**src/rtl/keypad_scan_ctrl.sv**
```systemverilog
// keypad_scan_ctrl: 4x4 matrix keypad scanner with one shared column-sequenced debounce and valid/ack key reporting
// Ports: CLK, RST_N (async active-low); ROW raw row inputs; COL one-hot column drive;
//   KEY_CODE {row,col} / KEY_VALID / KEY_ACK key handshake; OVERRUN sticky drop flag, OVR_CLR clears it;
//   BUSY high whenever the FSM is not scanning.
// Build option: define KEYPAD_AUTOREPEAT_EN to re-report a held key every REPEAT_TICKS ticks.
module keypad_scan_ctrl #(
    parameter int SCAN_DIV     = 2500,
    parameter int DB_TICKS     = 4,
    parameter int REPEAT_TICKS = 100
) (
    input  logic       CLK,
    input  logic       RST_N,
    input  logic [3:0] ROW,
    output logic [3:0] COL,
    output logic [3:0] KEY_CODE,
    output logic       KEY_VALID,
    input  logic       KEY_ACK,
    output logic       OVERRUN,
    input  logic       OVR_CLR,
    output logic       BUSY
);
    localparam int PW = (SCAN_DIV > 1) ? $clog2(SCAN_DIV) : 1;
    typedef enum logic [1:0] {SCAN, DEBOUNCE, REPORT, RELEASE} state_t;
    state_t state, state_n;
    logic [3:0] row_m, row_s;
    logic [PW-1:0] pre;
    logic tick, row_bit, valid_n, ovr_n;
    logic [1:0] key_row, key_row_n, key_col, key_col_n;
    logic [3:0] db_cnt, db_n, rel_cnt, rel_n, col_n, col_rot, code_n;
`ifdef KEYPAD_AUTOREPEAT_EN
    localparam int HW = $clog2(REPEAT_TICKS + 1);
    logic [HW-1:0] hold_cnt, hold_n;
`else
    localparam int unused_repeat_ticks = REPEAT_TICKS;
`endif
    assign tick    = pre == PW'(SCAN_DIV - 1);
    assign row_bit = row_s[key_row];
    assign col_rot = {COL[2:0], COL[3]};
    assign BUSY    = state != SCAN;
    always_ff @(posedge CLK or negedge RST_N) begin
        if (!RST_N) begin
            row_m     <= '0;
            row_s     <= '0;
            pre       <= '0;
            state     <= SCAN;
            COL       <= 4'b0001;
            key_row   <= '0;
            key_col   <= '0;
            db_cnt    <= '0;
            rel_cnt   <= '0;
            KEY_CODE  <= '0;
            KEY_VALID <= 1'b0;
            OVERRUN   <= 1'b0;
`ifdef KEYPAD_AUTOREPEAT_EN
            hold_cnt  <= '0;
`endif
        end else begin
            row_m     <= ROW;
            row_s     <= row_m;
            pre       <= tick ? '0 : pre + PW'(1);
            state     <= state_n;
            COL       <= col_n;
            key_row   <= key_row_n;
            key_col   <= key_col_n;
            db_cnt    <= db_n;
            rel_cnt   <= rel_n;
            KEY_CODE  <= code_n;
            KEY_VALID <= valid_n;
            OVERRUN   <= ovr_n;
`ifdef KEYPAD_AUTOREPEAT_EN
            hold_cnt  <= hold_n;
`endif
        end
    end
    always_comb begin
        state_n   = state;
        col_n     = COL;
        key_row_n = key_row;
        key_col_n = key_col;
        db_n      = db_cnt;
        rel_n     = rel_cnt;
        code_n    = KEY_CODE;
        valid_n   = KEY_VALID & ~KEY_ACK;
        ovr_n     = OVERRUN & ~OVR_CLR;
`ifdef KEYPAD_AUTOREPEAT_EN
        hold_n    = hold_cnt;
`endif
        case (state)
            SCAN: if (tick) begin
                if (row_s != 4'd0) begin
                    // lowest row wins when several rows close on the same column
                    key_row_n = row_s[0] ? 2'd0 : row_s[1] ? 2'd1 : row_s[2] ? 2'd2 : 2'd3;
                    key_col_n = COL[0] ? 2'd0 : COL[1] ? 2'd1 : COL[2] ? 2'd2 : 2'd3;
                    db_n      = 4'd1;
                    state_n   = (DB_TICKS == 1) ? REPORT : DEBOUNCE;
                end else begin
                    col_n = col_rot;
                end
            end
            DEBOUNCE: if (tick) begin
                if (row_bit) begin
                    db_n = db_cnt + 4'd1;
                    if (db_n == 4'(DB_TICKS)) state_n = REPORT;
                end else begin
                    state_n = SCAN;
                    col_n   = col_rot;
                end
            end
            REPORT: begin
                // an ack in this same cycle frees the slot, so the new key replaces the old one
                if (!KEY_VALID || KEY_ACK) begin
                    code_n  = {key_row, key_col};
                    valid_n = 1'b1;
                end else begin
                    ovr_n = 1'b1;
                end
                rel_n   = 4'd0;
`ifdef KEYPAD_AUTOREPEAT_EN
                hold_n  = '0;
`endif
                state_n = RELEASE;
            end
            default: if (tick) begin
                if (!row_bit) begin
                    rel_n = rel_cnt + 4'd1;
`ifdef KEYPAD_AUTOREPEAT_EN
                    hold_n = '0;
`endif
                    if (rel_n == 4'(DB_TICKS)) begin
                        state_n = SCAN;
                        col_n   = col_rot;
                    end
                end else begin
                    rel_n = 4'd0;
`ifdef KEYPAD_AUTOREPEAT_EN
                    hold_n = hold_cnt + HW'(1);
                    if (hold_n == HW'(REPEAT_TICKS)) state_n = REPORT;
`endif
                end
            end
        endcase
    end
endmodule
```
**config.mk**
```make
export PLATFORM = asap7
export DESIGN_NAME = keypad_scan_ctrl
export DESIGN_NICKNAME = d
export VERILOG_FILES = /design/src/rtl/keypad_scan_ctrl.sv
export SDC_FILE = /design/constraint.sdc
export NUM_CORES = 1
export LEC_CHECK = 0
export ABC_AREA = 1
export BUFFER_PORTS_ARGS = -buffer_cell BUFx2_ASAP7_75t_R
export CORE_ASPECT_RATIO = 1.4
export CORE_MARGIN = 0.75
export CORE_UTILIZATION = 40
export CORNER = TC
export CTS_BUF_LIST = BUFx8_ASAP7_75t_R BUFx16f_ASAP7_75t_R
export DETAILED_ROUTE_END_ITERATION = 10
export HOLD_SLACK_MARGIN = 10.0
export PLACE_DENSITY = 0.7
export RECOVER_POWER = 100
export SLEW_MARGIN = 25
export SYNTH_ARGS = -nofsm -noshare
export SYNTH_HDL_FRONTEND = slang
export SYNTH_SLANG_ARGS = --single-unit
```
**constraint.sdc**
```tcl
# times in ps, capacitances in fF
create_clock -name CLK -period 225 [get_ports CLK]
set_input_delay 22.5 -clock CLK [delete_from_list [all_inputs] [get_ports CLK]]
set_output_delay 22.5 -clock CLK [all_outputs]
set_load 0.5 [all_outputs]
```
==> After elaboration in Yosys (flattened, before gate mapping) <==
Index checks and enable logic that the tools add are counted.
{ "op_classes": {"order_cmp": 1, "n_eq_ne": 14, "bitwise": 6, "n_reduce_logical": 16, "mux": 38, "n_addsub": 3} }
{ "ops": {"columns": ["operator", "count"], "rows": [
  ["2-to-1 mux 4 bit", 13],
  ["2-to-1 mux 2 bit", 12],
  ["one-hot mux 4 bit (2 select lines)", 2],
  ["adder 12 x 1 -> 12 bit (second input constant)", 1],
  ["equality test 12 bit (second input constant)", 1],
  ["2-to-1 mux 12 bit", 1],
  ["inequality test 2 bit (second input constant)", 6],
  ["one-hot mux 4 bit (3 select lines)", 1],
  ["adder 4 x 1 -> 4 bit (second input constant)", 2],
  ["equality test 4 x 3 -> 1 bit (second input constant)", 2],
  ["nonzero test 4 bit", 2],
  ["2-to-1 mux 1 bit", 7],
  ["AND reduction 7 bit", 1],
  ["one-hot mux 2 bit (3 select lines)", 1],
  ["AND reduction 6 bit", 1],
  ["nonzero test 2 bit", 3],
  ["AND reduction 5 bit", 1],
  ["inequality test 4 x 1 -> 1 bit (second input constant)", 1],
  ["inverter 1 bit", 4],
  ["AND reduction 2 bit", 2],
  ["less-than comparator 2 x 3 -> 1 bit (second input constant)", 1],
  ["inequality test 3 bit (second input constant)", 1],
  ["AND reduction 3 bit", 1],
  ["nonzero test 3 bit", 1],
  ["other kinds (9)", 10]
]} }
{ "word_totals": {"out_inout_bits": 11, "register_bits": 44, "elab_cells": 90, "input_bits": 8} }

==> Longest topological paths before layout <==
Gate-level depths: netlist of run 1.
{ "depth": {"ltp_word": 6, "depth_mapped": 9, "depth_no_buf": 9} }

==> Worst setup path before layout of run 1 <==
OpenSTA, ideal clock, no wires.
{ "synth_timing": {"path_kind": "reg2reg", "startpoint": "reg key_row[0]", "endpoint": "reg COL[0]", "setup_ps": 22.9, "path_buffers": 0, "synth_period_minus_slack_ps": 249.1, "arrival_time_ps": 226.2, "stages_incl_launch_ff": 8, "path_slack_ps": -24.1, "required_time_ps": 202.1, "path_cell_list": "DFFASRHQNx1 -> INVx4 -> NOR2x2 -> OAI22x1 -> AOI21x1 -> NOR2x2 -> NAND2x1 -> NAND2x1"} }
{ "synth_via": {"elab_chain_cells": 4, "elab_cells_between_ends": 5, "classes_between": "eq/ne: 2; mux: 2; reduce/logical: 1"} }
{ "synth_lines": {"columns": ["item", "line", "text"], "rows": [
  ["from (decl)", "28", "logic [1:0] key_row, key_row_n, key_col, key_col_n;"],
  ["from (signal assigned)", "63", "key_row <= key_row_n;"],
  ["binary-select mux 1 bit (select 2 bit) *", "37", "assign row_bit = row_s[key_row];"],
  ["2-to-1 mux 1 bit (not written as such) *", "37", null],
  ["inequality test 2 x 1 -> 1 bit (no source line) / inequality test 2 bit (equally long branches)", null, null],
  ["AND reduction 6 bit (no source line) *", null, null],
  ["to (signal assigned)", "62", "COL <= col_n;"],
  ["to (decl)", "14", "output logic [3:0] COL,"]
]} }
Mark *: on every way between the ends. The rest lies on a longest branch, timed or not. The select of a mux whose other input is x is not followed.
A chain may end at the register's enable or synchronous reset.

==> Worst setup path after layout of run 1 <==
{ "layout_timing": {"startpoint": "reg row_s[2]", "endpoint": "reg COL[3]"} }
{ "layout_via": {"elab_chain_cells": 4, "elab_cells_between_ends": 7, "classes_between": "eq/ne: 3; mux: 2; reduce/logical: 2"} }
{ "layout_lines": {"columns": ["item", "line", "text"], "rows": [
  ["from (decl)", "25", "logic [3:0] row_m, row_s;"],
  ["from (signal assigned)", "59", "row_s <= row_m;"],
  ["binary-select mux 1 bit (select 2 bit)", "37", null],
  ["2-to-1 mux 1 bit (not written as such)", "37", null],
  ["inequality test 2 x 1 -> 1 bit (no source line) / inequality test 2 bit (equally long branches)", null, null],
  ["AND reduction 6 bit (no source line) *", null, null]
]} }
Marked as above.

==> summary by stage, run 1 <==
Floorplanning
The overall die width is 9.68 um. The initial utilization of the core area, before any placement, comes to 0.405. The die outline area is 125 um2. Row generation in the floorplan step produced 42 rows. The die span in y is 12.9 um. For this design the top-level I/O count stands at 19.

The floorplan step defined a core boundary enclosing 92.5 um2.

Clock tree
TritonCTS built the clock tree. TritonCTS created 5 clock buffers. The clock transition at the register clock pins on the worst setup and hold paths after CTS is 18 ps. The H-tree was split into 2 levels. The root cell of the clock tree is BUFx8. The clock net sink count is 44. The latest clock arrival within the worst-skew pair is 49 ps. Counting along the longest clock path gives a buffer depth of 2.

Power and ir drop
For this design the static power due to leakage is 46.7 nW. IR analysis of the VDD net gives a maximum drop of 0.00317 V. Summing internal, switching and leakage power gives 350 uW. The power density over cell area is 6830 nW/um2.

Global routing
After global routing the overflow that remains totals 0. Entering global routing, the biggest net connects 27 pins. In the global route stage, overall resource usage came out at 0.0644. The wire length of the first global-routing pass is 1.02 mm.

The via count of the first global-routing pass is 2469.

Critical path
Among the stages of the critical path, the cell type that occurs most often is NOR2x2. The critical path capture point type is a flop. The number of buffers and inverters on the critical path is 1. The signal on the critical path passes through NAND2x2, NOR2x2, NOR2x2, NOR2x2, NAND2x2, BUFx6f, OAI21x1, NAND2x1. At the worst endpoint, the required time is 256 ps. Along the worst path, the maximum fanout reaches 4. The critical path is of the flop to flop type. STA puts the critical path data arrival time at 274 ps. Among all stages on the critical path, the largest delay is contributed by DFFASRHQNx1. Broken down by cell family, the worst path's largest delay share belongs to simple AND/OR/NAND/NOR gates. The largest single stage delay on the critical path is 75 ps. The worst setup path is launched from a flop.

Place
In this run, placement finished with an instance count of 450. Before CTS, the worst setup slack after placement is -26.2 ps. The number of I/O port buffers is 18. The sum of net half-perimeters after detailed placement is 447 um. The placed instances occupy a cell area of 46.7 um2. Routability-driven placement finished with a final weighted congestion of 0.540.

Routing
The count of nets left with antenna violations once routing finished came out at 0. In this run, the number of DRC markers left after iteration 0 of detailed routing was 32. The total M3 wirelength after detailed routing is 334 um.

Summing over every cut layer, the via total after detailed routing is 2504. The length of routed wiring on M2 is 212 um. In the routed design, unresolved DRC markers number 0. Wire segments on M4 add up to 33 um in the final route.

After detailed routing, the average wire length per cell comes to 1.20 um. The routed via count divided by cell count is 5.08. The post-detailed-routing wire length is 591 um. For this run, the detailed router's first-pass iteration total came to 3.

STA
The actual slew at the worst max-slew pin is 108 ps. The number of setup violations in the final report is 20. The worst pin sits at a relative slew slack of 0.662. The post-route minimum period is 243 ps.

The final max-slew violation count came to 0. The final number of hold-violating endpoints is 0. The setup TNS is -209 ps. On the final layout, the worst clock skew is 3.20 ps.

In the post-route analysis, the smallest setup slack over all paths is -17.6 ps. The fmax is 4.12 GHz. The final hold slack is 10.0 ps. Of the available clock period, the critical path in the final layout requires 1.08. Setup repair after global routing could not meet its margin everywhere.

Min path
The type of the worst min-delay path is primary input to asynchronous set/reset pin.

Finish
At the end of the flow the core is filled with cells to 0.554. The total area of multi-input combinational cells is 18.7 um2. The net count reported at finish is 416.

The repair_antennas step left the layout with diodes totalling 0. The fraction of layout cells with a size suffix above 1 is 0.396. From synthesis to final layout, the design area changed by 36.8%. The fill cell instance count of the final layout is 514. The most common cell after layout, fill and taps aside is BUFx3.

The filler-free cell count of the finished design is 493. The combined flip-flop and latch cell area is 16.7 um2. The post-route standard cell area excluding fillers is 51.2 um2.

In the layout the commonest cells are BUFx3, DFFASRHQNx1, TIEHIx1.

Status
The final reports fail on negative setup slack. The run finished, with violations left.

Synth
The share of synthesized area in the top cell type comes to 0.445. After synthesis, the cell types taking the most area are DFFASRHQNx1, NAND2x1, NOR2x1. The xor-xnor portion of the synthesized cell area is 0.0386. After synthesis the netlist holds a flip-flop and latch count of 44.

The post-synthesis adder-cell area fraction is 0. Synthesis instantiated 26 different standard cells from the library. Synthesis produced 268 cells. The compound-cell area share of the yosys netlist was 0.139. Of the synthesized area, sequential elements account for 0.445. The combinational family with the most area after synthesis is simple AND/OR/NAND/NOR gates. The post-synthesis instance area is 37.4 um2. The synthesized area per cell is 0.140 um2. Of the total synthesized cell area, the portion taken by AND, OR, NAND and NOR gates is 0.301. The number of warning messages in the yosys log is 1. The cell taking the most area after synthesis is DFFASRHQNx1.

Flow run
The max capacitance violation total is 0.
==> worst min-delay path, cell delays in order <==
cell and delay (ps):
BUFx2 13, BUFx2 15, BUFx2 15, BUFx2 20
==> cell type report <==
| type | count | area share |
|---|---|---|
| clock buffer | 5 | 0.0171 |
| clock inverter | 3 | 0.00541 |
| inverter | 46 | 0.0455 |
| multi-input combinational | 173 | 0.365 |
| sequential | 44 | 0.326 |
| tap | 84 | 0.0478 |
| tie | 44 | 0.0376 |
| timing repair buffer | 94 | 0.155 |
==> layer usage <==
metal	part of all wire	vias to the layer above	global-route usage
M1	-	1052	-
M2	0.36	1373	0.128
M3	0.57	70	0.148
M4	0.056	9	0.0165
M5	0.017	0	0.0172
M6	0	0	0
M7	0	-	0
==> Yosys cell counts, drive strengths merged <==
master and instances:
TIEHI 1, INV 46, DFFASRHQN 44, NAND3 2
AO32 1, OA21 3, AOI21 5, BUF 4
NOR2 41, XNOR2 2, AO21 17, AND4 1
OAI21 22, XOR2 7, OAI22 1, AND2 9
NOR3 1, NAND2 53, AND3 8
==> power breakdown <==
part / total, mW / internal, mW / switching (mW)
Clock: 0.169 / 0.0833 / 0.0852
Sequential: 0.151 / 0.149 / 0.00184
Combinational: 0.0305 / 0.0125 / 0.0179
Total: 0.350 / 0.245 / 0.105
==> state kept, by name, summed over array words and instances, names as in the netlist <==
name	cells
row_m	4
pre	12
rel_cnt	4
key_row	2
COL	4
OVERRUN	1
state	2
row_s	4
db_cnt	4
key_col	2
KEY_CODE	4
KEY_VALID	1
==> worst paths after layout <==
check | startpoint | end | slack [ps] | cells past startpoint
worst max register to register | row_s[2]$_DFF_PN0_ | COL[3]$_DFFE_PN0P_ | -18 | 8
worst max-delay path | row_s[2]$_DFF_PN0_ | COL[3]$_DFFE_PN0P_ | -18 | 8
worst min-delay path | RST_N | COL[0]$_DFFE_PN1P_ | 10 | 4
min in group CLK | KEY_ACK | KEY_VALID$_DFF_PN0_ | 18 | 4
worst min register to register | row_m[3]$_DFF_PN0_ | row_s[3]$_DFF_PN0_ | 46 | 1
max in group asynchronous | RST_N | pre[8]$_DFF_PN0_ | 139 | 5
==> cell families after synthesis <==
kind of cell | Yosys count
DFF | 44
buffers and inverters | 50
xor gates and xnor gates | 9
and+or+nand+nor | 115
AOI/OAI and AO/OA | 49
other | 1
==> timing repair <==
| item | CTS | global route |
|---|---|---|
| setup buffers | 10 | 5 |
| pin swaps | 30 | 17 |
| setup endpoints to repair | 24 | 29 |
| resized for setup | 9 | 5 |
| hold buffers | 20 | 0 |
| hold endpoints to repair | 24 | 0 |
| gates cloned | 0 | 0 |
No activity file was read; power rests on OpenSTA's default activity.
==> run 2, diff against run 1 <==
--- a/config.mk
+++ b/config.mk
@@ -9,12 +9,12 @@
 export BUFFER_PORTS_ARGS = -buffer_cell BUFx2_ASAP7_75t_R
 export CORE_ASPECT_RATIO = 1.4
 export CORE_MARGIN = 0.75
-export CORE_UTILIZATION = 40
+export CORE_UTILIZATION = 55
 export CORNER = TC
 export CTS_BUF_LIST = BUFx8_ASAP7_75t_R BUFx16f_ASAP7_75t_R
 export DETAILED_ROUTE_END_ITERATION = 10
 export HOLD_SLACK_MARGIN = 10.0
-export PLACE_DENSITY = 0.7
+export PLACE_DENSITY = 0.87
 export RECOVER_POWER = 100
 export SLEW_MARGIN = 25
 export SYNTH_ARGS = -nofsm -noshare
==> constraint.sdc (replaced) <==
# times in ps, capacitances in fF
create_clock -name CLK -period 220 [get_ports CLK]
set_input_delay 22 -clock CLK [delete_from_list [all_inputs] [get_ports CLK]]
set_output_delay 22 -clock CLK [all_outputs]
set_load 0.5 [all_outputs]
==> run 2 against run 1 <==
  * The run still ends with negative setup slack unresolved
  * Core utilization up 24 points
  * Hold slack better by 9.8 ps
  * Register-to-register slack worse by 24 ps
  * Via count up 16%
  * Highest routed layer unchanged
  * Clock-buffer cell count unchanged
  * Sequential share of layout area down 0.61 points
  * Critical path type unchanged
  * Fmax down 7.2%
  * Routed wire length up 54%
  * Sequential power about the same
==> summary by stage, run 2 (synthesis gave the netlist of run 1 again) <==
Finish
The post-route standard cell area excluding fillers came to 52.2 um2 (+1.9%). The net count reported at finish is 428 (+2.9%). The core utilization of the finished layout came to 0.793 (+0.239). The count of antenna diodes in the layout is 0 (unchanged). The fraction of layout cells with a size suffix above 1 is 0.420 (+0.0243). In the layout the commonest cells are BUFx3, DFFASRHQNx1, TIEHIx1. The area growth from synthesis to layout is 39.4%.

The filler-free cell count of the finished design is 491 (-0.41%). The flip-flop count of the largest register after layout came to 12 (unchanged). The most common cell after layout, fill and taps aside is BUFx3. The register ranked first by flip-flop count is pre.

Critical path
The worst setup path is captured at a flop. The termination of the worst setup path is db_cnt[1]$_DFFE_PN0P_. The number of cell instances on the worst register-to-register path is 7 (-1).

The data arrival time of the worst path is 293 ps (+19 ps). The startpoint identified for the worst register-to-register timing path is key_row[0]$_DFFE_PN0P_. The kind of start point of the critical path is a flop.

The reg2reg setup slack is -41 ps (-24 ps). The worst reg2reg path endpoint is db_cnt[1]$_DFFE_PN0P_. The endpoint required time on the critical path came to 251 ps (-5 ps). The highest fanout seen on the critical path is 5 (+1). The type of the setup path with the least slack is flop to flop. The critical path starts at key_row[0]$_DFFE_PN0P_.

Routing
The length of routed wiring on M2 is 238 um (+12%). The first-pass iteration count of the detailed router is 3 (unchanged). The violation count after the first detailed-route iteration was 38 (+19%).

The detailed-routed wire length on M4 came to 81 um (+150%). The routed via count divided by cell count is 5.89 (+16%). The total DRC errors in the routed layout is 0 (unchanged). The post-detailed-routing wire length is 911 um (+54%).

The total M3 wirelength after detailed routing is 559 um (+67%). The detailed-route wire length per cell is 1.86 um (+55%). The number of nets with antenna violations after routing is 0 (unchanged). The routed via count is 2893 (+16%).

Floorplanning
The die outline area was 95.4 um2 (-24%). The die span in y is 11.3 um (-13%). The core box area came to 65.8 um2 (-29%). The top-level port count is 19 (unchanged). The initial core utilization is 0.569 (+0.164). The overall die width came to 8.47 um (-12%). The total number of placement rows is 35 (-17%).

STA
The actual slew at the worst max-slew pin was 97.3 ps (-10.8 ps). Setup repair after global routing could not meet its margin everywhere. The post-route minimum period is 261 ps (+18.8 ps). The headroom to the max-slew limit is 0.696 (+0.0337). The slack of the critical path is -41.4 ps (-23.8 ps). The final worst clock skew is 4.22 ps (+1.02 ps).

The fmax is 3.83 GHz (-7.2%). The final max-slew violation count was 0 (unchanged). The final number of hold-violating endpoints is 0 (unchanged). The number of setup violations in the final report is 31 (+55%). The final worst-path cycle share is 1.19 (+0.110).

The final hold slack is 19.8 ps (+9.80 ps).

Power and ir drop
The power consumption is 361 uW (+3.4%). The power density over cell area is 6930 nW/um2 (+1.5%). The reported leakage power is 50.5 nW (+8.0%).

The largest voltage drop on the vdd net is 0.00408 V (+29%).

Clock tree
The clock transition at the register clock pins on the worst setup and hold paths after CTS is 18 ps (about the same). The number of levels the H-tree was split into came to 2 (unchanged). The root cell of the clock tree is BUFx8. The CTS tree is built. The clock net sink count is 44 (unchanged). The number of buffers on the longest clock path is 2 (unchanged).

The latest clock arrival within the worst-skew pair was 50 ps (about the same). The total clock buffers created by CTS was 5 (unchanged).

Status
The final reports fail on negative setup slack. The flow ran to the end, but the final reports show violations.

Flow run
The max capacitance violation total was 0 (unchanged).

Min path
The path class of the tightest hold or removal check is primary input to flop.

Global routing
The pin count of the biggest net entering global routing is 23 (-15%). The total routing resource utilization after global routing came to 0.104 (+0.0398). The via count of the first global-routing pass is 2678 (+8.5%). The total congestion overflow was 0 (unchanged). The wire length of the first global-routing pass is 1.22 mm (+19%).

Place
The number of placed instances, taps included is 448 (-0.44%). The routability-driven placement congestion ratio was 0.545 (+1.0%). The number of I/O port buffers was 18 (unchanged).

The cell area reported after detailed placement is 47.5 um2 (+1.7%). The sum of net half-perimeters after detailed placement was 481 um (+7.5%).
[run 2: cell count changes in the layout (fill, tap and decap cells not counted), sizes merged]
cell	previous run	this run
BUF	99	111
[run 2: worst min path at each step]
stage | cells past startpoint | slack (ps) | end | start
after floorplan | 0 | -5 | COL[0]$_DFFE_PN1P_ | RST_N
after global placement | 1 | 27 | row_m[3]$_DFF_PN0_ | ROW[3]
after detailed placement | 1 | 27 | row_m[3]$_DFF_PN0_ | ROW[3]
after CTS | 4 | 18 | KEY_VALID$_DFF_PN0_ | KEY_ACK
after global routing | 4 | 20 | KEY_VALID$_DFF_PN0_ | KEY_ACK
final | 4 | 20 | KEY_VALID$_DFF_PN0_ | KEY_ACK
[run 2: metrics by stage]
stage	setup TNS, ps	setup slack (ps)
5_1_grt	-884	-46.5
4_1_cts	-401	-27.5
2_1_floorplan	-308	-27.7
3_5_place_dp	-522	-36.6
6_report	-708	-41.4
3_3_place_gp	-422	-27.3
[run 2: area by class of cell]
class	instances	area, um2
tie	44	1.92
clock buffer	5	0.875
clock inverter	3	0.277
fill	227	13.6
tap	70	2.04
inverter	46	2.36
sequential	44	16.7
timing repair buffer	106	9.13
multi-input combinational	173	18.9
[run 2: metal layers]
metal / global-route usage / part of all wire
M3: 0.258 / 0.61
M7: 0 / 0
M2: 0.197 / 0.26
M4: 0.0207 / 0.089
M5: 0.0231 / 0.034
M6: 0 / 0
[run 2: what timing repair did]
item                                   in CTS  in global routing
cloned                                      0                  0
endpoints found under the hold margin      29                  0
setup endpoints to repair                  29                 28
setup buffers                               7                 11
hold buffers                               20                  0
gates resized for setup                    10                 15
pin swaps                                  30                 19
[run 2: critical path: stages (launching register included)]
cell,delay [ps]
DFFASRHQNx1,85
INVx4,22
NOR2x2,15
OAI22x1,36
NOR2x1,20
OAI21x1,30
NAND2x1,19
NAND2x1,15
[run 2: power breakdown]
part	total, mW	internal [mW]	switching (mW)
Sequential	0.154	0.152	0.00208
Combinational	0.0317	0.0115	0.0202
Clock	0.176	0.0853	0.0904
==> run 3, diff against run 2 <==
==> constraint.sdc (replaced) <==
# times in ps, capacitances in fF
create_clock -name CLK -period 211 [get_ports CLK]
set_input_delay 21.1 -clock CLK [delete_from_list [all_inputs] [get_ports CLK]]
set_output_delay 21.1 -clock CLK [all_outputs]
set_load 0.5 [all_outputs]
==> run 3 against run 2 <==
  * The flow still finishes with violations (negative setup slack)
  * Clock power up 7%
  * Hold slack worse by 5.6 ps
  * Cell count up 0.41%
  * Via count down 8.0%
  * Critical path depth unchanged
  * Register-to-register slack about the same
  * Non-clock buffer count up 2
  * Die area unchanged
==> summary by stage, run 3 (synthesis gave the netlist of run 1 again) <==
STA
The headroom to the max-slew limit came to 0.713 (+0.0173). The setup TNS is -804 ps (-95.9 ps). The final worst clock skew was 2.67 ps (-1.55 ps). Setup repair after global routing could not meet its margin everywhere. The fmax came to 3.96 GHz (+3.6%).

The final hold slack came to 14.2 ps (-5.63 ps). The final number of hold-violating endpoints is 0 (unchanged). The final max-slew violation count is 0 (unchanged). The post-route minimum period is 252 ps (-9.07 ps). The actual slew at the worst max-slew pin is 91.8 ps (-5.54 ps). The final worst-path cycle share is 1.20 (+0.00767). The number of setup violations in the final report was 33 (+6.5%).

The slack of the critical path is -41.3 ps (+0.0741 ps).

Finish
The area growth from synthesis to layout is 40.5%. The flip-flop count of the largest register after layout is 12 (unchanged). The fraction of layout cells with a size suffix above 1 came to 0.421 (about the same). In the layout the commonest cells are BUFx3, DFFASRHQNx1, TIEHIx1. The filler-free cell count of the finished design is 493 (+0.41%). The core utilization of the finished layout was 0.799 (+0.00642). More flip-flops sit in one register than any other, and that register is pre. The count of antenna diodes in the layout is 0 (unchanged). The fill cell instance count of the final layout is 251 (+11%). The net count reported at finish came to 430 (+0.47%). The most common cell after layout, fill and taps aside is BUFx3.

The post-route standard cell area excluding fillers was 52.6 um2 (+0.81%).

Routing
The violation count after the first detailed-route iteration is 17 (-55%). The detailed-routed wire length on M4 is 45 um (-44%). The first-pass iteration count of the detailed router is 4 (+1).

The routed via count divided by cell count is 5.40 (-8.4%). The routed via count was 2661 (-8.0%). The length of routed wiring on M2 is 219 um (-8.0%). The number of nets with antenna violations after routing is 0 (unchanged).

The post-detailed-routing wire length is 733 um (-20%). The total M3 wirelength after detailed routing is 446 um (-20%). The detailed-route wire length per cell is 1.49 um (-20%). The total DRC errors in the routed layout came to 0 (unchanged).

Power and ir drop
The power consumption is 385 uW (+6.4%). The power density over cell area came to 7310 nW/um2 (+5.5%). The largest voltage drop on the vdd net is 0.00399 V (-2.4%). The proportion of total power due to net switching is 0.287 (-0.0249). The reported leakage power is 51.2 nW (+1.4%). The sequential power share is 0.418 (-0.008). The clock power share is 0.491 (+0.005). The net switching power is 110 uW (-2.1%). The internal power of the cells is 274 uW (+10%).

The combinational share of power is 0.090 (+0.002).

Floorplanning
The top-level port count is 19 (unchanged). The die span in y was 11.3 um (unchanged). The die outline area came to 95.4 um2 (unchanged). The overall die width is 8.47 um (unchanged). The initial core utilization came to 0.569 (unchanged). The core box area is 65.8 um2 (unchanged). The total number of placement rows is 35 (unchanged).

Critical path
The endpoint required time on the critical path came to 242 ps (-9 ps). By startpoint and endpoint, the worst setup path is classified as flop to flop. The kind of start point of the critical path is a flop. The critical path capture point type is a flop. The data arrival time of the worst path is 283 ps (-9 ps). The highest fanout seen on the critical path is 5 (unchanged).

Global routing
The pin count of the biggest net entering global routing is 21 (-8.7%). The total congestion overflow is 0 (unchanged). The via count of the first global-routing pass is 2629 (-1.8%). The wire length of the first global-routing pass is 1.17 mm (-3.7%).

The total routing resource utilization after global routing came to 0.101 (-0.00288).

Clock tree
The number of buffers on the longest clock path was 2 (unchanged). TritonCTS built the clock tree. The clock net sink count came to 44 (unchanged). The total clock buffers created by CTS is 5 (unchanged).

The latest clock arrival within the worst-skew pair is 49 ps (about the same). The number of levels the H-tree was split into is 2 (unchanged). The root buffer cell chosen for the clock tree is BUFx8. The clock transition at the register clock pins on the worst setup and hold paths after CTS is 18 ps (about the same).

Place
The cell area reported after detailed placement is 47.3 um2 (-0.49%). The routability-driven placement congestion ratio was 0.578 (+6.0%). The sum of net half-perimeters after detailed placement came to 478 um (-0.52%). The worst setup slack before clock tree synthesis is -45.0 ps (-8.37 ps). The number of I/O port buffers is 18 (unchanged). The number of placed instances, taps included is 446 (-0.45%).

Min path
In this run the worst hold path is classified as primary input to asynchronous set/reset pin.

Status
The final reports fail on negative setup slack. The flow ran to the end, but the final reports show violations.

Flow run
The max capacitance violation total was 0 (unchanged).
[run 3: power groups by stage]
stage | registers [mW] | clock network (mW) | logic (mW)
5_1_grt | 0.161 | 0.198 | 0.0367
3_5_place_dp | 0.165 | 0 | 0.0227
3_3_place_gp | 0.165 | 0 | 0.0223
4_1_cts | 0.161 | 0.189 | 0.0328
6_report | 0.161 | 0.189 | 0.0348
2_1_floorplan | 0.165 | 0 | 0.0128
[run 3: layer usage]
layer / track usage / up-vias / part of all wire
M1: - / 1080 / -
M2: 0.190 / 1446 / 0.30
M3: 0.249 / 114 / 0.61
M4: 0.0198 / 21 / 0.061
M5: 0.0272 / 0 / 0.029
M6: 0 / 0 / 0
M7: 0 / - / 0
[run 3: timing repair]
action | in CTS | in global routing
endpoints found under the setup margin | 31 | 32
gates resized for setup | 15 | 9
hold buffers | 19 | 0
pin swaps | 32 | 18
setup buffers | 14 | 7
hold endpoints to repair | 27 | 0
[run 3: worst max-delay path, stage by stage, from the launching register on]
cell and delay, ps:
DFFASRHQNx1 76, BUFx3 31, NOR2x2 13, OAI22x1 27
AOI21x1 30, BUFx3 31, OAI21x1 11, NAND2x1 12
[run 3: worst paths after layout]
path / to / slack [ps] / cells after the start / startpoint
max: COL[0]$_DFFE_PN1P_ / -41 / 7 / row_s[2]$_DFF_PN0_
min: COL[0]$_DFFE_PN1P_ / 14 / 4 / RST_N
max reg2reg: COL[0]$_DFFE_PN1P_ / -41 / 7 / row_s[2]$_DFF_PN0_
min reg2reg: row_s[1]$_DFF_PN0_ / 47 / 1 / row_m[1]$_DFF_PN0_
max in group asynchronous: key_col[0]$_DFFE_PN0P_ / 128 / 5 / RST_N
min in group CLK: KEY_VALID$_DFF_PN0_ / 19 / 4 / KEY_ACK
[run 3: final cells by class]
type	count	area (um2)	area share
clock inverters	2	0.175	0.00333
inverters	46	2.38	0.0452
flip-flops and latches	44	16.7	0.317
well taps	70	2.04	0.0388
tie cells	44	1.92	0.0366
clock buffers	6	1.05	0.0200
repair buffers	108	9.54	0.181
multi-input cells	173	18.8	0.358
